**config.mk**
```make
export PLATFORM = ihp-sg13g2
export DESIGN_NAME = ddr_arbiter
export DESIGN_NICKNAME = d
export VERILOG_FILES = /design/src/rtl/ddr_pkg.sv /design/src/rtl/ddr_refresh_timer.sv /design/src/rtl/ddr_arbiter.sv
export SDC_FILE = /design/constraint.sdc
export NUM_CORES = 1
export LEC_CHECK = 0
export ABC_AREA = 0
export BUFFER_PORTS_ARGS = -buffer_cell sg13g2_buf_2
export CAP_MARGIN = 30
export CORE_MARGIN = 17
export CORE_UTILIZATION = 51
export CTS_BUF_LIST = sg13g2_buf_4
export DETAILED_ROUTE_END_ITERATION = 6
export GPL_TIMING_DRIVEN = 0
export PLACE_DENSITY = 0.94
export SETUP_SLACK_MARGIN = 0.2
export SYNTH_ARGS = -nofsm -noshare
export SYNTH_HDL_FRONTEND = slang
export SYNTH_SLANG_ARGS = --single-unit
```
**constraint.sdc**
```tcl
create_clock -name clk -period 2.25 [get_ports clk]
set_clock_uncertainty 0.15 [all_clocks]
set_input_delay 0.3375 -clock clk [delete_from_list [all_inputs] [get_ports clk]]
set_output_delay 0.3375 -clock clk [all_outputs]
set_load 0.005 [all_outputs]
```
**src/rtl/ddr_pkg.sv**
```systemverilog
// ddr_pkg: shared types and constants for the DDR arbiter slice.
//   state_t        : arbiter FSM states
//   BA_W/ROW_W/COL_W: word-address field widths {bank, row, col}
//   T_RFC / T_RP   : controller timing constants (clocks)
package ddr_pkg;

  localparam int unsigned BA_W   = 2;
  localparam int unsigned ROW_W  = 13;
  localparam int unsigned COL_W  = 9;
  localparam int unsigned ADDR_W = BA_W + ROW_W + COL_W;
  localparam int unsigned DATA_W = 16;
  localparam int unsigned OWED_W = 4;

  localparam int unsigned T_RFC = 13;
  localparam int unsigned T_RP  = 3;

  typedef enum logic [2:0] {
    IDLE,
    READ,
    WRITE,
    REFRESH,
    GAP
  } state_t;

  typedef struct packed {
    logic [BA_W-1:0]  ba;
    logic [ROW_W-1:0] row;
    logic [COL_W-1:0] col;
  } ddr_addr_t;

endpackage

```
**src/rtl/ddr_refresh_timer.sv**
```systemverilog
// ddr_refresh_timer: free-running refresh interval counter plus a saturating
// count of refreshes owed to the DRAM.
//   clk, rst      : clock, async active-high reset
//   credit_take   : arbiter is issuing one refresh this edge
//   refresh_owed  : refreshes currently owed (saturates at MAX_PENDING)
module ddr_refresh_timer
  import ddr_pkg::*;
#(
  parameter int unsigned REFRESH_INTERVAL = 1000,
  parameter int unsigned MAX_PENDING      = 8
) (
  input  logic              clk,
  input  logic              rst,
  input  logic              credit_take,
  output logic [OWED_W-1:0] refresh_owed
);

  localparam int unsigned CNT_W = (REFRESH_INTERVAL > 1) ? $clog2(REFRESH_INTERVAL) : 1;

  logic [CNT_W-1:0] interval_cnt;
  logic             credit_c;

  assign credit_c = (interval_cnt == CNT_W'(REFRESH_INTERVAL - 1));

  // Interval counter wraps on each credit.
  always_ff @(posedge clk or posedge rst) begin
    if (rst) begin
      interval_cnt <= '0;
    end else if (credit_c) begin
      interval_cnt <= '0;
    end else begin
      interval_cnt <= interval_cnt + CNT_W'(1);
    end
  end

  // Owed count: a credit and an issue on the same edge cancel out.
  always_ff @(posedge clk or posedge rst) begin
    if (rst) begin
      refresh_owed <= '0;
    end else begin
      case ({credit_c, credit_take})
        2'b10: if (refresh_owed != OWED_W'(MAX_PENDING)) refresh_owed <= refresh_owed + OWED_W'(1);
        2'b01: if (refresh_owed != '0) refresh_owed <= refresh_owed - OWED_W'(1);
        default: refresh_owed <= refresh_owed;
      endcase
    end
  end

endmodule

```
**src/rtl/ddr_arbiter.sv**
```systemverilog
// ddr_arbiter: sole master of the DDR controller. Arbitrates a read client and
// a write client, injects periodic auto-refresh, and turns the controller's
// level-request / one-cycle-ack protocol into per-client req/ack handshakes.
// Optional: DDR_ARB_ROUND_ROBIN_EN alternates read/write priority when both
// clients request; otherwise reads always win over writes.
//   clk, rst                       : clock, async active-high reset
//   rd_req/rd_addr/rd_ack/rd_data  : read client
//   wr_req/wr_addr/wr_data/wr_ack  : write client
//   ddr_read/ddr_write/ddr_refresh : controller requests
//   ddr_addr/ddr_wdata             : controller address / write data
//   ddr_read_ack/ddr_write_ack/ddr_rdata : controller responses
//   refresh_owed                   : pending refresh count (debug)
module ddr_arbiter
  import ddr_pkg::*;
#(
  parameter int unsigned REFRESH_INTERVAL = 1000,
  parameter int unsigned REFRESH_GAP      = 15,
  parameter int unsigned MAX_PENDING      = 8
) (
  input  logic              clk,
  input  logic              rst,
  input  logic              rd_req,
  input  logic [ADDR_W-1:0] rd_addr,
  output logic              rd_ack,
  output logic [DATA_W-1:0] rd_data,
  input  logic              wr_req,
  input  logic [ADDR_W-1:0] wr_addr,
  input  logic [DATA_W-1:0] wr_data,
  output logic              wr_ack,
  output logic              ddr_read,
  output logic              ddr_write,
  output logic              ddr_refresh,
  output logic [ADDR_W-1:0] ddr_addr,
  output logic [DATA_W-1:0] ddr_wdata,
  input  logic              ddr_read_ack,
  input  logic              ddr_write_ack,
  input  logic [DATA_W-1:0] ddr_rdata,
  output logic [OWED_W-1:0] refresh_owed
);

  localparam int unsigned GAP_W = (REFRESH_GAP > 1) ? $clog2(REFRESH_GAP) : 1;

  if (REFRESH_GAP < T_RFC + 2) begin : g_gap_check
    $error("REFRESH_GAP shorter than tRFC+2");
  end

  state_t            state, state_nxt;
  logic [GAP_W-1:0]  gap_cnt, gap_cnt_nxt;
  logic              rd_ack_nxt, wr_ack_nxt;
  logic              ddr_read_nxt, ddr_write_nxt, ddr_refresh_nxt;
  logic [ADDR_W-1:0] ddr_addr_nxt;
  logic [DATA_W-1:0] ddr_wdata_nxt, rd_data_nxt;
  logic              grant_rd_c, grant_wr_c, gap_done_c, credit_take_c, owed_c;
`ifdef DDR_ARB_ROUND_ROBIN_EN
  logic              prefer_wr, prefer_wr_nxt;
`endif

  assign owed_c        = (refresh_owed != '0);
  assign gap_done_c    = (gap_cnt == GAP_W'(REFRESH_GAP - 1));
  assign credit_take_c = (state_nxt == REFRESH);

  // Client selection when no refresh is owed.
  always_comb begin
`ifdef DDR_ARB_ROUND_ROBIN_EN
    grant_rd_c = rd_req && (!wr_req || !prefer_wr);
`else
    grant_rd_c = rd_req;
`endif
    grant_wr_c = wr_req && !grant_rd_c;
  end

  ddr_refresh_timer #(
    .REFRESH_INTERVAL(REFRESH_INTERVAL),
    .MAX_PENDING     (MAX_PENDING)
  ) u_refresh_timer (
    .clk         (clk),
    .rst         (rst),
    .credit_take (credit_take_c),
    .refresh_owed(refresh_owed)
  );

  // State and registered outputs.
  always_ff @(posedge clk or posedge rst) begin
    if (rst) begin
      state       <= IDLE;
      gap_cnt     <= '0;
      rd_ack      <= 1'b0;
      wr_ack      <= 1'b0;
      rd_data     <= '0;
      ddr_read    <= 1'b0;
      ddr_write   <= 1'b0;
      ddr_refresh <= 1'b0;
      ddr_addr    <= '0;
      ddr_wdata   <= '0;
`ifdef DDR_ARB_ROUND_ROBIN_EN
      prefer_wr   <= 1'b0;
`endif
    end else begin
      state       <= state_nxt;
      gap_cnt     <= gap_cnt_nxt;
      rd_ack      <= rd_ack_nxt;
      wr_ack      <= wr_ack_nxt;
      rd_data     <= rd_data_nxt;
      ddr_read    <= ddr_read_nxt;
      ddr_write   <= ddr_write_nxt;
      ddr_refresh <= ddr_refresh_nxt;
      ddr_addr    <= ddr_addr_nxt;
      ddr_wdata   <= ddr_wdata_nxt;
`ifdef DDR_ARB_ROUND_ROBIN_EN
      prefer_wr   <= prefer_wr_nxt;
`endif
    end
  end

  // Next state: refresh first, and owed refreshes chain straight out of GAP.
  always_comb begin
    state_nxt = state;
    case (state)
      IDLE: begin
        if (owed_c)          state_nxt = REFRESH;
        else if (grant_rd_c) state_nxt = READ;
        else if (grant_wr_c) state_nxt = WRITE;
      end
      READ:    if (ddr_read_ack)  state_nxt = IDLE;
      WRITE:   if (ddr_write_ack) state_nxt = IDLE;
      REFRESH: state_nxt = GAP;
      GAP:     if (gap_done_c) state_nxt = owed_c ? REFRESH : IDLE;
      default: state_nxt = IDLE;
    endcase
  end

  // Next output values: address/data latched at grant, acks are single pulses.
  always_comb begin
    rd_ack_nxt      = 1'b0;
    wr_ack_nxt      = 1'b0;
    ddr_refresh_nxt = 1'b0;
    rd_data_nxt     = rd_data;
    ddr_read_nxt    = ddr_read;
    ddr_write_nxt   = ddr_write;
    ddr_addr_nxt    = ddr_addr;
    ddr_wdata_nxt   = ddr_wdata;
    gap_cnt_nxt     = gap_cnt;
`ifdef DDR_ARB_ROUND_ROBIN_EN
    prefer_wr_nxt   = prefer_wr;
`endif
    case (state)
      IDLE: begin
        case (state_nxt)
          REFRESH: ddr_refresh_nxt = 1'b1;
          READ: begin
            ddr_read_nxt = 1'b1;
            ddr_addr_nxt = rd_addr;
`ifdef DDR_ARB_ROUND_ROBIN_EN
            prefer_wr_nxt = 1'b1;
`endif
          end
          WRITE: begin
            ddr_write_nxt = 1'b1;
            ddr_addr_nxt  = wr_addr;
            ddr_wdata_nxt = wr_data;
`ifdef DDR_ARB_ROUND_ROBIN_EN
            prefer_wr_nxt = 1'b0;
`endif
          end
          default: ;
        endcase
      end
      READ: begin
        if (ddr_read_ack) begin
          ddr_read_nxt = 1'b0;
          rd_data_nxt  = ddr_rdata;
          rd_ack_nxt   = 1'b1;
        end
      end
      WRITE: begin
        if (ddr_write_ack) begin
          ddr_write_nxt = 1'b0;
          wr_ack_nxt    = 1'b1;
        end
      end
      REFRESH: gap_cnt_nxt = '0;
      GAP: begin
        if (gap_done_c) begin
          if (state_nxt == REFRESH) ddr_refresh_nxt = 1'b1;
        end else begin
          gap_cnt_nxt = gap_cnt + GAP_W'(1);
        end
      end
      default: ;
    endcase
  end

endmodule

```
**Yosys cells after proc, flatten, opt, wreduce, memory -nomap -nowiden**

Cells that the tools add are included.

- Output and inout port bits: 65
- Input bits: 86
- Bits in registers: 82

- Equal/unequal tests: 19
- Muxes and demuxes: 28
- Add/sub/neg operators: 4
- Reductions and logical operators: 16

Operator list:

| kind | number |
|---|---|
| $pmux 24 s2 | 1 |
| $mux 3 | 6 |
| $pmux 4 s2 | 2 |
| $pmux 3 s5 | 1 |
| $eq 3x2->1 const B | 4 |
| $mux 4 | 3 |
| $add 10x1->10 const B | 1 |
| $eq 10x10->1 const B | 1 |
| $mux 1 | 10 |
| $mux 10 | 1 |
| $ne 2x2->1 const B | 5 |
| $reduce_bool 2->1 | 5 |
| $reduce_and 3->1 | 3 |
| $add 4x1->4 const B | 2 |
| $reduce_and 2->1 | 4 |
| $eq 3x1->1 const B | 2 |
| $pmux 1 s2 | 3 |
| $eq 4x4->1 const B | 1 |
| $ne 2x1->1 const B | 2 |
| $ne 4x4->1 const B | 1 |
| $reduce_bool 4->1 | 1 |
| $sub 4x1->4 const B | 1 |
| $eq 3x3->1 const B | 1 |
| $logic_not 3->1 | 1 |
| other kinds (5) | 5 |

**Logic depth before layout (Yosys ltp)**

Gate-level depths: netlist (run 1).

- Depth in word-level cells: 10
- Gate-level depth with buffers: 7

**Modules after synthesis**

Synthesis (run 1) repeated with hierarchy kept, for this count alone.

- Cells, all modules: 353
- Area total of the unflattened synthesis: 6845.7 sq um

Modules (own cells, without submodules):

| module | area an instance (sq um) | cells each | instances | seq. area each (sq um) |
|---|---|---|---|---|
| ddr_arbiter | 5421.4 | 268 | 1 | 3331.2 |
| ddr_refresh_timer | 1424.3 | 85 | 1 | 685.8 |

**Worst setup path before layout (run 1)**

No wires, ideal clock.

- Path type: input -> register
- Start point: input port rd_req
- End point: register ddr_addr[10]
- Slack: 0.998 ns
- Stages on the path: 7
- Arrival: 0.976 ns
- Path buffers: 1
- Path through: nand2b_1 > nor2_1 > a21oi_1 > nand2b_1 > buf_2 > nand2_1 > a22oi_1

- Cells in the longest elaborated chain, start to end: 9
- Elaborated cells on any way between the ends: 11
- Classes of those cells: eq/ne: 2; mux: 5; reduce/logical: 4

Ends and longest elaborated chain:

| element | RTL line | source |
|---|---|---|
| from (decl) | ddr_arbiter.sv:22 | `input logic rd_req,` |
| $logic_not 1->1 | ddr_arbiter.sv:69 | `grant_wr_c = wr_req && !grant_rd_c;` |
| $logic_and 1x1->1 | ddr_arbiter.sv:69 |  |
| $mux 3 | ddr_arbiter.sv:122 | `else if (grant_wr_c) state_nxt = WRITE;` |
| $mux 3 * | ddr_arbiter.sv:121 | `else if (grant_rd_c) state_nxt = READ;` |
| $mux 3 * | ddr_arbiter.sv:120 | `if (owed_c) state_nxt = REFRESH;` |
| $pmux 3 s5 * | ddr_arbiter.sv:118 | `case (state)` |
| $eq 3x2->1 / $eq 3x1->1 (equally long branches) | ddr_arbiter.sv:148 | `case (state_nxt)` |
| $reduce_bool 2->1 (no source line) | n/a |  |
| $reduce_and 2->1 (no source line) | n/a |  |
| to (signal assigned) | ddr_arbiter.sv:107 | `ddr_addr <= ddr_addr_nxt;` |
| to (decl) | ddr_arbiter.sv:33 | `output logic [ADDR_W-1:0] ddr_addr,` |

Every way passes the cells marked *; elsewhere a longest branch is shown, timed or not.
A chain may end at the register's enable or synchronous reset.

**Worst setup path after layout (run 1)**

- Start point: register u_refresh_timer.refresh_owed[1]
- End point: register ddr_addr[7]

- Cells in the longest elaborated chain, start to end: 7
- Elaborated cells on any way between the ends: 10
- Classes of those cells: eq/ne: 2; mux: 5; reduce/logical: 3

Ends and longest elaborated chain:

| element | RTL line | source |
|---|---|---|
| from (decl) | ddr_refresh_timer.sv:15 | `output logic [OWED_W-1:0] refresh_owed` |
| from (signal assigned) | ddr_refresh_timer.sv:42 | `2'b10: if (refresh_owed != OWED_W'(MAX_PENDING)) refresh_owed <= refresh_owed + OWED_W'(1);` |
| from (signal assigned) | ddr_refresh_timer.sv:43 | `2'b01: if (refresh_owed != '0) refresh_owed <= refresh_owed - OWED_W'(1);` |
| from (signal assigned) | ddr_refresh_timer.sv:44 | `default: refresh_owed <= refresh_owed;` |
| $reduce_bool 4->1 * | ddr_arbiter.sv:58 | `assign owed_c = (refresh_owed != '0);` |
| $mux 2 | ddr_arbiter.sv:127 | `GAP: if (gap_done_c) state_nxt = owed_c ? REFRESH : IDLE;` |
| $mux 3 | ddr_arbiter.sv:127 |  |
| $pmux 3 s5 * | ddr_arbiter.sv:118 |  |
| $eq 3x2->1 / $eq 3x1->1 (equally long branches) | ddr_arbiter.sv:148 |  |
| $reduce_bool 2->1 (no source line) | n/a |  |
| $reduce_and 2->1 (no source line) | n/a |  |

Marked as above.

==> results of run 1 <==
metrics by stage:
stage | power (µW) | worst slack, ps | cells | util (%) | instance area, µm²
final | 5041 | 457.3 | 548 | 68.49 | 8540
after global routing | 5300 | 248.8 | 548 | 68.49 | 8540
after CTS | 5053 | 435.7 | 548 | 68.49 | 8540
after detailed placement | 4418 | 467.4 | 517 | 65.90 | 8217
after global placement | 4290 | 520.4 | 487 | 64.15 | 8000
after floorplan | 3684 | 840.5 | 337 | - | 6639
power by group:
| part | total (µW) | internal (µW) | switching [µW] |
|---|---|---|---|
| Sequential | 2900 | 2720 | 185 |
| Combinational | 1500 | 791 | 707 |
| Clock | 638 | 294 | 344 |
layout by cell type, fill, tap and decap left out, types with 2 or more instances in the layout:
cell type and n:
nand2b_1 6, inv_1 46, a21o_1 3, nor3_1 4, nor2_1 14, nand2_1 35, or2_1 4, and2_1 4
nor2b_1 5, buf_2 158, and3_1 2, dfrbpq_1 82, buf_1 30, a22oi_1 24, buf_8 2, mux2_1 33
a21oi_1 33, xnor2_1 7, nand4_1 4, xor2_1 3, buf_4 22, nand3_1 9, o21ai_1 11
per-layer routing:
| metal | part of all wire, % | GRT usage (%) |
|---|---|---|
| Metal5 | 0 | 0 |
| Metal4 | 1.7 | 0 |
| Metal3 | 42 | 13.71 |
| Metal2 | 56 | 24.51 |
final cells by class:
type	count	area [µm²]
sequential	82	4017
fill	588	3930
timing repair buffer	180	1579
clock buffer	17	246.8
buffer	15	192.3
inverter	33	181.4
clock inverter	14	76.20
multi-input combinational	207	2248
registers in the layout (all words and copies together), names as in the netlist:
name / cells
u_refresh_timer.interval_cnt: 10
ddr_wdata: 16
u_refresh_timer.refresh_owed: 4
state: 3
rd_ack: 1
wr_ack: 1
ddr_read: 1
ddr_addr: 24
ddr_write: 1
rd_data: 16
ddr_refresh: 1
gap_cnt: 4
how the worst max path moves through the flow:
stage                                                            from                       end  slack (ps)  depth (start not counted)
after floorplan                                                   rst   ddr_addr[0]$_DFFE_PP0P_         840                          1
after global placement                                            rst  ddr_addr[22]$_DFFE_PP0P_         520                          2
after detailed placement  u_refresh_timer.refresh_owed[1]$_DFFE_PP0P_   ddr_addr[7]$_DFFE_PP0P_         470                         10
after CTS                 u_refresh_timer.refresh_owed[1]$_DFFE_PP0P_   ddr_addr[7]$_DFFE_PP0P_         440                         10
after global routing      u_refresh_timer.refresh_owed[1]$_DFFE_PP0P_   ddr_addr[6]$_DFFE_PP0P_         250                         10
final                     u_refresh_timer.refresh_owed[1]$_DFFE_PP0P_   ddr_addr[7]$_DFFE_PP0P_         460                         10
cell families (layout without fill, tap and decap cells):
| family | Yosys count | after routing | share of synthesized area (%) |
|---|---|---|---|
| AND/OR/NAND/NOR | 93 | 93 | 12.14 |
| flip-flops | 82 | 82 | 60.53 |
| AO/OA/AOI/OAI | 71 | 71 | 10.51 |
| buffers and inverters | 48 | 259 | 5.605 |
| multiplexers | 33 | 33 | 9.023 |
| XOR/XNOR | 10 | 10 | 2.187 |
tightest hold or removal path, stage by stage:
cell and delay, ps:
buf_2 60, nand2_1 30, a22oi_1 50
==> impl_metrics.tcl, run 1 <==
set metrics [dict create \
    num_tap_cells 0 \
    synth_most_common_cell "dfrbpq_1" \
    grt_max_degree 17 \
    finalNetCount 622 \
    grtUsageTotal_pct 9.245 \
    synth.top_cell.area_share_pct 60.53 \
    min_from "rd_addr[20]" \
    setup_viol 0 \
    status "complete, but fails checks" \
    slowest_delay_ps 220 \
    die-area_um2 21930 \
    synth-seq-cells 82 \
    route.metal4.wl_um 249 \
    port_buffers 150 \
    core_um2 12470 \
    slew_violations 0 \
    cp_max_fo 8 \
    drive_gt1_share_pct 34.12 \
    routedWlPerCell_um 27.34 \
    clock.fmax_ghz 0.5578 \
    overflow 0 \
    powerDensity_nw_per_um2 590.2 \
    reg2reg_depth 10 \
    arrival_ps 1790 \
    cp_top_family "buffers and inverters" \
    hp-class "primary input to register" \
    h-tree-depth 4 \
    required_ps 2250 \
    wl_metal3_mm 6.357 \
    crit_path_start_kind "register" \
    netlist_area_um2 6637 \
    final_hold_viol_count 0 \
    criticalPathCategory "register to register" \
    viasPerCell 5.814 \
    antenna_found_initial 0 \
    syn_inst 337 \
    cts_root_buffer "buf_4" \
    syn_avg_cell_area_um2 19.69 \
    cts_setup_buffers 0 \
    yosys_warnings 1 \
    rsz0062_at_grt "false" \
    cts_resized 0 \
    tns_ps 0 \
    min_period_ps 1793 \
    syn_nets 423 \
    wl_mm 14.98 \
    vias 3186 \
    synth_top_area_cell "dfrbpq_1" \
    cp_common_cell "buf_1" \
    drv_cap 0 \
    slowest_stage "nor4_2" \
    synth_cell_type_count 28 \
    first_pass_iters 4 \
    initial_core_util_pct 53.22 \
    worstSkewPairLatency_ps 290 \
    grt_pass1_wl_mm 22.79 \
    ant_nets 0 \
    drc 0 \
    yosys-top-cells-count "dfrbpq_1 (82), nand2_1 (35), a21oi_1 (33), inv_1 (33), mux2_1 (33)" \
    metal2_length_mm 8.377 \
    whs_path_depth 3 \
    rr_endpoint "ddr_addr[7]$_DFFE_PP0P_" \
    routabilityCongestion 0.5383 \
    ctsHoldBuffers 0 \
    clk_path_buf_depth 2 \
    cts_tree "done" \
    violations "max-fanout violations" \
    area_growth_pct 28.68 \
    whs_endpoint "ddr_addr[20]$_DFFE_PP0P_" \
    cts_buffers 17 \
    r2r_start "u_refresh_timer.refresh_owed[1]$_DFFE_PP0P_" \
    cts.sinks 82 \
    dpl.hpwl_mm 12.23 \
    ios 151 \
    std_cell_rows 29 \
    crit_buf_inv 6 \
    synth.area.top_cells "dfrbpq_1 (61%), mux2_1 (9.0%), a21oi_1 (4.5%)" \
    synth_ff_type "dfrbpq_1" \
    finalCritPeriodShare_pct 79.68 \
    ys_seq_area_share_pct 60.53 \
    regToRegSetupSlack_ps 460 \
    worstMarginPinSlew_ps 233.6 \
    drtIter0Drc 182 \
    timing.slew.headroom_pct 90.68 \
    antenna_cells 0 \
    drv_fanout 1 \
    path_cells "buf_1, nor4_2, nand3b_1, inv_1, o21ai_1, buf_4, buf_1, buf_4, buf_1, a22oi_1" \
    end_kind "register" \
    vdd_drop_max_uv 8037 \
    die_h_um 148.1 \
    hold_slack_ps 60.82 \
    path_clk_slew_ps 50 \
    leakage_uw 0.3037 \
    die_x_um 148.1 \
    grt_pass1_vias 3257 \
]
(Power assumes the default switching activity.)
==> run 2: changes to the inputs <==
Settings changed: ABC_AREA 0 to 1.
Clock period 2.25 ns to 1.75 ns, I/O delays scaled along.
==> impl_metrics.tcl, run 2 <==
set metrics [dict create \
    viasPerCell 6.166 \
    final_hold_viol_count 0 \
    yosys-top-cells-count "dfrbpq_1 (82), a21oi_1 (33), nor2_1 (33)" \
    drv_cap 0 \
    vdd_drop_max_uv 10060 \
    synth.top_cell.area_share_pct 60.62 \
    rsz0062_at_grt "true" \
    cp_common_cell "buf_1" \
    dp_cells 523 \
    rr_endpoint "gap_cnt[1]$_DFFE_PP0P_" \
    final_common_cell "buf_2" \
    num_tap_cells 0 \
    cts.sinks 82 \
    crit_path_start_kind "register" \
    status "complete, but fails checks" \
    syn_avg_cell_area_um2 19.15 \
    leakage_uw 0.2560 \
    timing.slew.headroom_pct 89.18 \
    drc 0 \
    synth_cell_type_count 25 \
    overflow 0 \
    whs_endpoint "rd_data[5]$_DFFE_PP0P_" \
    min_from "ddr_rdata[5]" \
    first_pass_iters 5 \
    wl_mm 20.58 \
    fin_ws_ps -122.5 \
    reg2reg_depth 17 \
    drive_gt1_share_pct 41.64 \
    synth_top_area_cell "dfrbpq_1" \
    drtIter0Drc 333 \
    finalNonFillerCells 634 \
    end_kind "register" \
    initial_core_util_pct 53.36 \
    worstSkewPairLatency_ps 290 \
    slowest_stage "dfrbpq_2" \
    finalCritPeriodShare_pct 107.0 \
    finalNetCount 708 \
    syn_inst 346 \
    route.metal4.wl_mm 1.400 \
    routedWlPerCell_um 32.45 \
    metal2_length_mm 11.07 \
    pre_cts_slack_ps -459.6 \
    regToRegSetupSlack_ps -120 \
    vias 3909 \
    path_cells "inv_2, nor3_2, buf_1, buf_1, buf_1, buf_1, buf_1, buf_1, buf_2, buf_2, buf_1, o21ai_1, nand2_1, nand2_2, inv_4, o21ai_1, a21oi_1" \
    port_buffers 150 \
    core_um2 12420 \
    syn_nets 432 \
    violations "max-fanout violations, negative setup slack" \
    antenna_found_initial 0 \
    grt_pass1_vias 3436 \
    grtUsageTotal_pct 10.14 \
    final_cell_mix "buf_2 (158), dfrbpq_1 (75), buf_1 (58), inv_1 (34)" \
    grt_pass1_wl_mm 24.57 \
    yosys_warnings 1 \
    top_layer_used "Metal5" \
    criticalPathCategory "register to register" \
    path_clk_slew_ps 50 \
    required_ps 1750 \
    ant_nets 0 \
    setup_viol 8 \
    powerDensity_nw_per_um2 882.5 \
    cts_tree "done" \
    synth_ff_type "dfrbpq_1" \
    synth.area.top_cells "dfrbpq_1 (61%), mux2_1 (8.8%), a21oi_1 (4.5%)" \
    std_cell_rows 29 \
    cp_max_fo 5 \
    netlist_area_um2 6626 \
    h-tree-depth 4 \
    antenna_cells 0 \
    routabilityCongestion 0.5865 \
    whs_path_depth 2 \
    synth-seq-cells 82 \
    grt_max_degree 17 \
    top_register "ddr_addr" \
    min_period_ps 1873 \
    arrival_ps 1870 \
    largest_reg_flops 24 \
    ys_seq_area_share_pct 60.62 \
    cts_buffers 17 \
    dpl.hpwl_mm 12.23 \
    die_x_um 148.0 \
    fillers 385 \
    die-area_um2 21900 \
    wl_metal3_mm 8.078 \
    largestRegisters "ddr_addr x24, ddr_wdata x16, rd_data x16" \
    hold_slack_ps 30.45 \
    die_h_um 148.0 \
    hp-class "primary input to register" \
    r2r_start "state[2]$_DFF_PP0_" \
    area_growth_pct 52.96 \
    slowest_delay_ps 220 \
    synth_most_common_cell "dfrbpq_1" \
    drv_fanout 1 \
    cts_root_buffer "buf_4" \
    worstMarginPinSlew_ps 271.3 \
    clock.fmax_ghz 0.5340 \
    ios 151 \
    clk_path_buf_depth 2 \
    slew_violations 0 \
]
## run 2: through the flow
stage	setup TNS, ps	total power, µW	utilization (%)	area [µm²]
final	-368.0	8944	81.62	10140
after global routing	-3340	9340	81.62	10140
after CTS	0	8153	74.31	9228
after detailed placement	-10180	6484	65.91	8185
after global placement	0	6238	64.33	7989
after floorplan	0	5331	-	6628
## run 2: cell type report
cell class / count / area (µm²) / area share, %
sequential: 82 / 4030 / 39.76
timing repair buffer: 257 / 2820 / 27.82
multi-input combinational: 224 / 2493 / 24.60
buffer: 14 / 313.9 / 3.097
clock buffer: 17 / 246.8 / 2.435
inverter: 26 / 156.0 / 1.540
clock inverter: 14 / 76.20 / 0.7519
## run 2: worst max-delay path by stage
stage                                                      from                        to  slack [ps]
floorplan           u_refresh_timer.refresh_owed[0]$_DFFE_PP0P_   ddr_addr[0]$_DFFE_PP0P_         350
global placement                                            rst    rd_data[7]$_DFFE_PP0P_         100
detailed placement  u_refresh_timer.refresh_owed[0]$_DFFE_PP0P_  ddr_addr[19]$_DFFE_PP0P_        -460
CTS                 u_refresh_timer.refresh_owed[2]$_DFFE_PP0P_  ddr_addr[19]$_DFFE_PP0P_         120
global route                                 state[2]$_DFF_PP0_    gap_cnt[3]$_DFFE_PP0P_        -240
finish                                       state[2]$_DFF_PP0_    gap_cnt[1]$_DFFE_PP0P_        -120
## run 2: cell families (layout without fill, tap and decap cells)
group | after synthesis | in the layout | share of synthesized area, %
multiplexers | 32 | 32 | 8.762
AND/OR/NAND/NOR | 119 | 119 | 15.25
buffers and inverters | 40 | 328 | 4.737
flip-flops | 82 | 82 | 60.62
XOR/XNOR | 7 | 7 | 1.533
AO/OA/AOI/OAI | 66 | 66 | 9.091
## run 2: where the power goes
| part | switching (µW) | internal (µW) | total, µW |
|---|---|---|---|
| Clock | 482 | 379 | 862 |
| Sequential | 349 | 3640 | 3990 |
| Combinational | 1830 | 2260 | 4090 |
| Total | 2660 | 6280 | 8940 |
## run 2: per-layer routing
layer | track usage [%] | vias to the layer above
Metal4 | 0.7137 | 4
Metal5 | 0 | -
Metal2 | 26.51 | 1893
Metal3 | 14.79 | 219
Metal1 | - | 1793
## run 2: worst max-delay path, delay by kind of cell, from the launching register on
kind | cells | cell delay [ps]
and+or+nand+nor | 3 | 320
buffers and inverters | 11 | 770
AOI/OAI and AO/OA | 3 | 270
DFF | 1 | 220
## run 2: what timing repair did
action,in CTS,in global routing
setup buffers,35,17
hold buffers,1,27
gates resized for setup,66,47
hold endpoints to repair,1,27
pin swaps,13,17
endpoints found under the setup margin,49,58
==> run 3: changes to the inputs <==
Settings changed: SKIP_LAST_GASP set to 1.
==> impl_metrics.tcl, run 3 (synthesized netlist as in run 2, its figures left out) <==
set metrics [dict create \
    regToRegSetupSlack_ps -50 \
    cts_tree "done" \
    grt_pass1_wl_mm 24.57 \
    pre_cts_slack_ps -459.6 \
    crit_path_start_kind "register" \
    end_kind "register" \
    final_cell_mix "buf_2 (158), dfrbpq_1 (75), buf_1 (58), inv_1 (34)" \
    viasPerCell 6.060 \
    worstMarginPinSlew_ps 285.7 \
    min_period_ps 1795 \
    wl_metal3_mm 8.082 \
    cp_common_cell "buf_1" \
    die_h_um 148.0 \
    first_pass_iters 4 \
    route.metal4.wl_mm 1.428 \
    whs_path_depth 2 \
    hp-class "primary input to register" \
    drc 0 \
    rr_endpoint "gap_cnt[3]$_DFFE_PP0P_" \
    required_ps 1760 \
    setup_viol 2 \
    largest_reg_flops 24 \
    worstSkewPairLatency_ps 290 \
    finalCritPeriodShare_pct 102.6 \
    ant_nets 0 \
    cts_buffers 17 \
    place_area_um2 8185 \
    path_cells "nor3_2, buf_1, buf_1, buf_1, buf_1, buf_1, buf_1, buf_2, buf_2, buf_1, o21ai_1, nand2_1, nand2_2, nor2_2, nor2_1, nor3_1" \
    slowest_stage "dfrbpq_2" \
    multi_input_area_um2 2493 \
    num_tap_cells 0 \
    fillers 402 \
    powerDensity_nw_per_um2 882.4 \
    routabilityCongestion 0.5865 \
    metal2_length_mm 10.87 \
    internal_power_uw 6265 \
    whs_endpoint "rd_data[4]$_DFFE_PP0P_" \
    grt_max_degree 17 \
    sequentialPowerShare_pct 44.7 \
    core_um2 12420 \
    min_from "ddr_rdata[4]" \
    antenna_found_initial 0 \
    routedWlPerCell_um 32.15 \
    area_growth_pct 52.63 \
    grtUsageTotal_pct 10.14 \
    drtIter0Drc 343 \
    vias 3842 \
    clock.fmax_ghz 0.5570 \
    tns_ps -86.93 \
    antenna_cells 0 \
    final_hold_viol_count 0 \
    regArea_um2 4030 \
    path_clk_slew_ps 50 \
    cp_max_fo 6 \
    largestRegisters "ddr_addr x24, ddr_wdata x16, rd_data x16" \
    switching_power_uw 2659 \
    drive_gt1_share_pct 41.64 \
    hold_slack_ps 20.28 \
    drv_fanout 1 \
    arrival_ps 1800 \
    status "complete, but fails checks" \
    timing.slew.headroom_pct 88.60 \
    finalNetCount 708 \
    die_x_um 148.0 \
    cts_root_buffer "buf_4" \
    overflow 0 \
    slew_violations 0 \
    violations "max-fanout violations, negative setup slack" \
    criticalPathCategory "register to register" \
    dpl.hpwl_mm 12.23 \
    die-area_um2 21900 \
    combPwrFrac_pct 45.6 \
    r2r_start "state[0]$_DFF_PP0_" \
    initial_core_util_pct 53.36 \
    clock_power_share_pct 9.7 \
    ios 151 \
    swShare_pct 29.80 \
    std_cell_rows 29 \
    clk_path_buf_depth 2 \
    top_register "ddr_addr" \
    cts.sinks 82 \
    drv_cap 0 \
    port_buffers 150 \
    grt_pass1_vias 3436 \
    leakage_uw 0.2542 \
    design_area_um2 10110 \
    wl_mm 20.38 \
    fin_ws_ps -45.47 \
    final_common_cell "buf_2" \
    slowest_delay_ps 220 \
    vdd_drop_max_uv 11390 \
    h-tree-depth 4 \
    rsz0062_at_grt "true" \
    reg2reg_depth 16 \
]
run 3: cell type report:
type,count,share of cell area (%)
repair buffers,257,27.88
flip-flops and latches,82,39.85
plain buffers,14,2.888
clock buffers,17,2.440
inverters,26,1.543
multi-input cells,224,24.65
clock inverters,14,0.7535
run 3: per-layer routing:
layer   part of all wire [%]  global-route usage, %  vias up
Metal5                     0                      0        -
Metal2                    53                  26.51     1836
Metal1                     -                      -     1788
Metal4                   7.0                 0.7137        0
Metal3                    40                  14.79      218
run 3: power groups by stage:
stage               clock (µW)  sequential, µW  combinational (µW)
floorplan                    0            3910                1420
global placement             0            3900                2340
detailed placement           0            3930                2550
CTS                        828            3930                3400
global route               933            4030                4360
finish                     866            3990                4070
run 3: metrics by stage:
stage	total power (µW)	utilization, %	std cells
floorplan	5331	-	346
global placement	6238	64.33	496
detailed placement	6484	65.91	523
CTS	8153	74.31	590
global route	9325	81.44	634
finish	8924	81.44	634
run 3: worst max-delay path: cells and delay by family, from the launching register on:
family / cells / cell delay [ps]
AOI/OAI and AO/OA: 1 / 60
buffers and inverters: 9 / 690
DFF: 1 / 220
and+or+nand+nor: 6 / 550
run 3: how the worst max path moves through the flow:
stage / start / slack (ps) / endpoint
3_5_place_dp: u_refresh_timer.refresh_owed[0]$_DFFE_PP0P_ / -460 / ddr_addr[19]$_DFFE_PP0P_
3_3_place_gp: rst / 100 / rd_data[7]$_DFFE_PP0P_
6_report: state[0]$_DFF_PP0_ / -50 / gap_cnt[3]$_DFFE_PP0P_
2_1_floorplan: u_refresh_timer.refresh_owed[0]$_DFFE_PP0P_ / 350 / ddr_addr[0]$_DFFE_PP0P_
5_1_grt: state[2]$_DFF_PP0_ / -170 / gap_cnt[3]$_DFFE_PP0P_
4_1_cts: u_refresh_timer.refresh_owed[2]$_DFFE_PP0P_ / 120 / ddr_addr[19]$_DFFE_PP0P_
run 3: repair_timing:
item	4_1_cts	5_1_grt
hold buffers	1	27
setup buffers	35	17
pin swaps	13	16
endpoints found under the hold margin	1	27
gates resized for setup	66	46
endpoints found under the setup margin	49	58
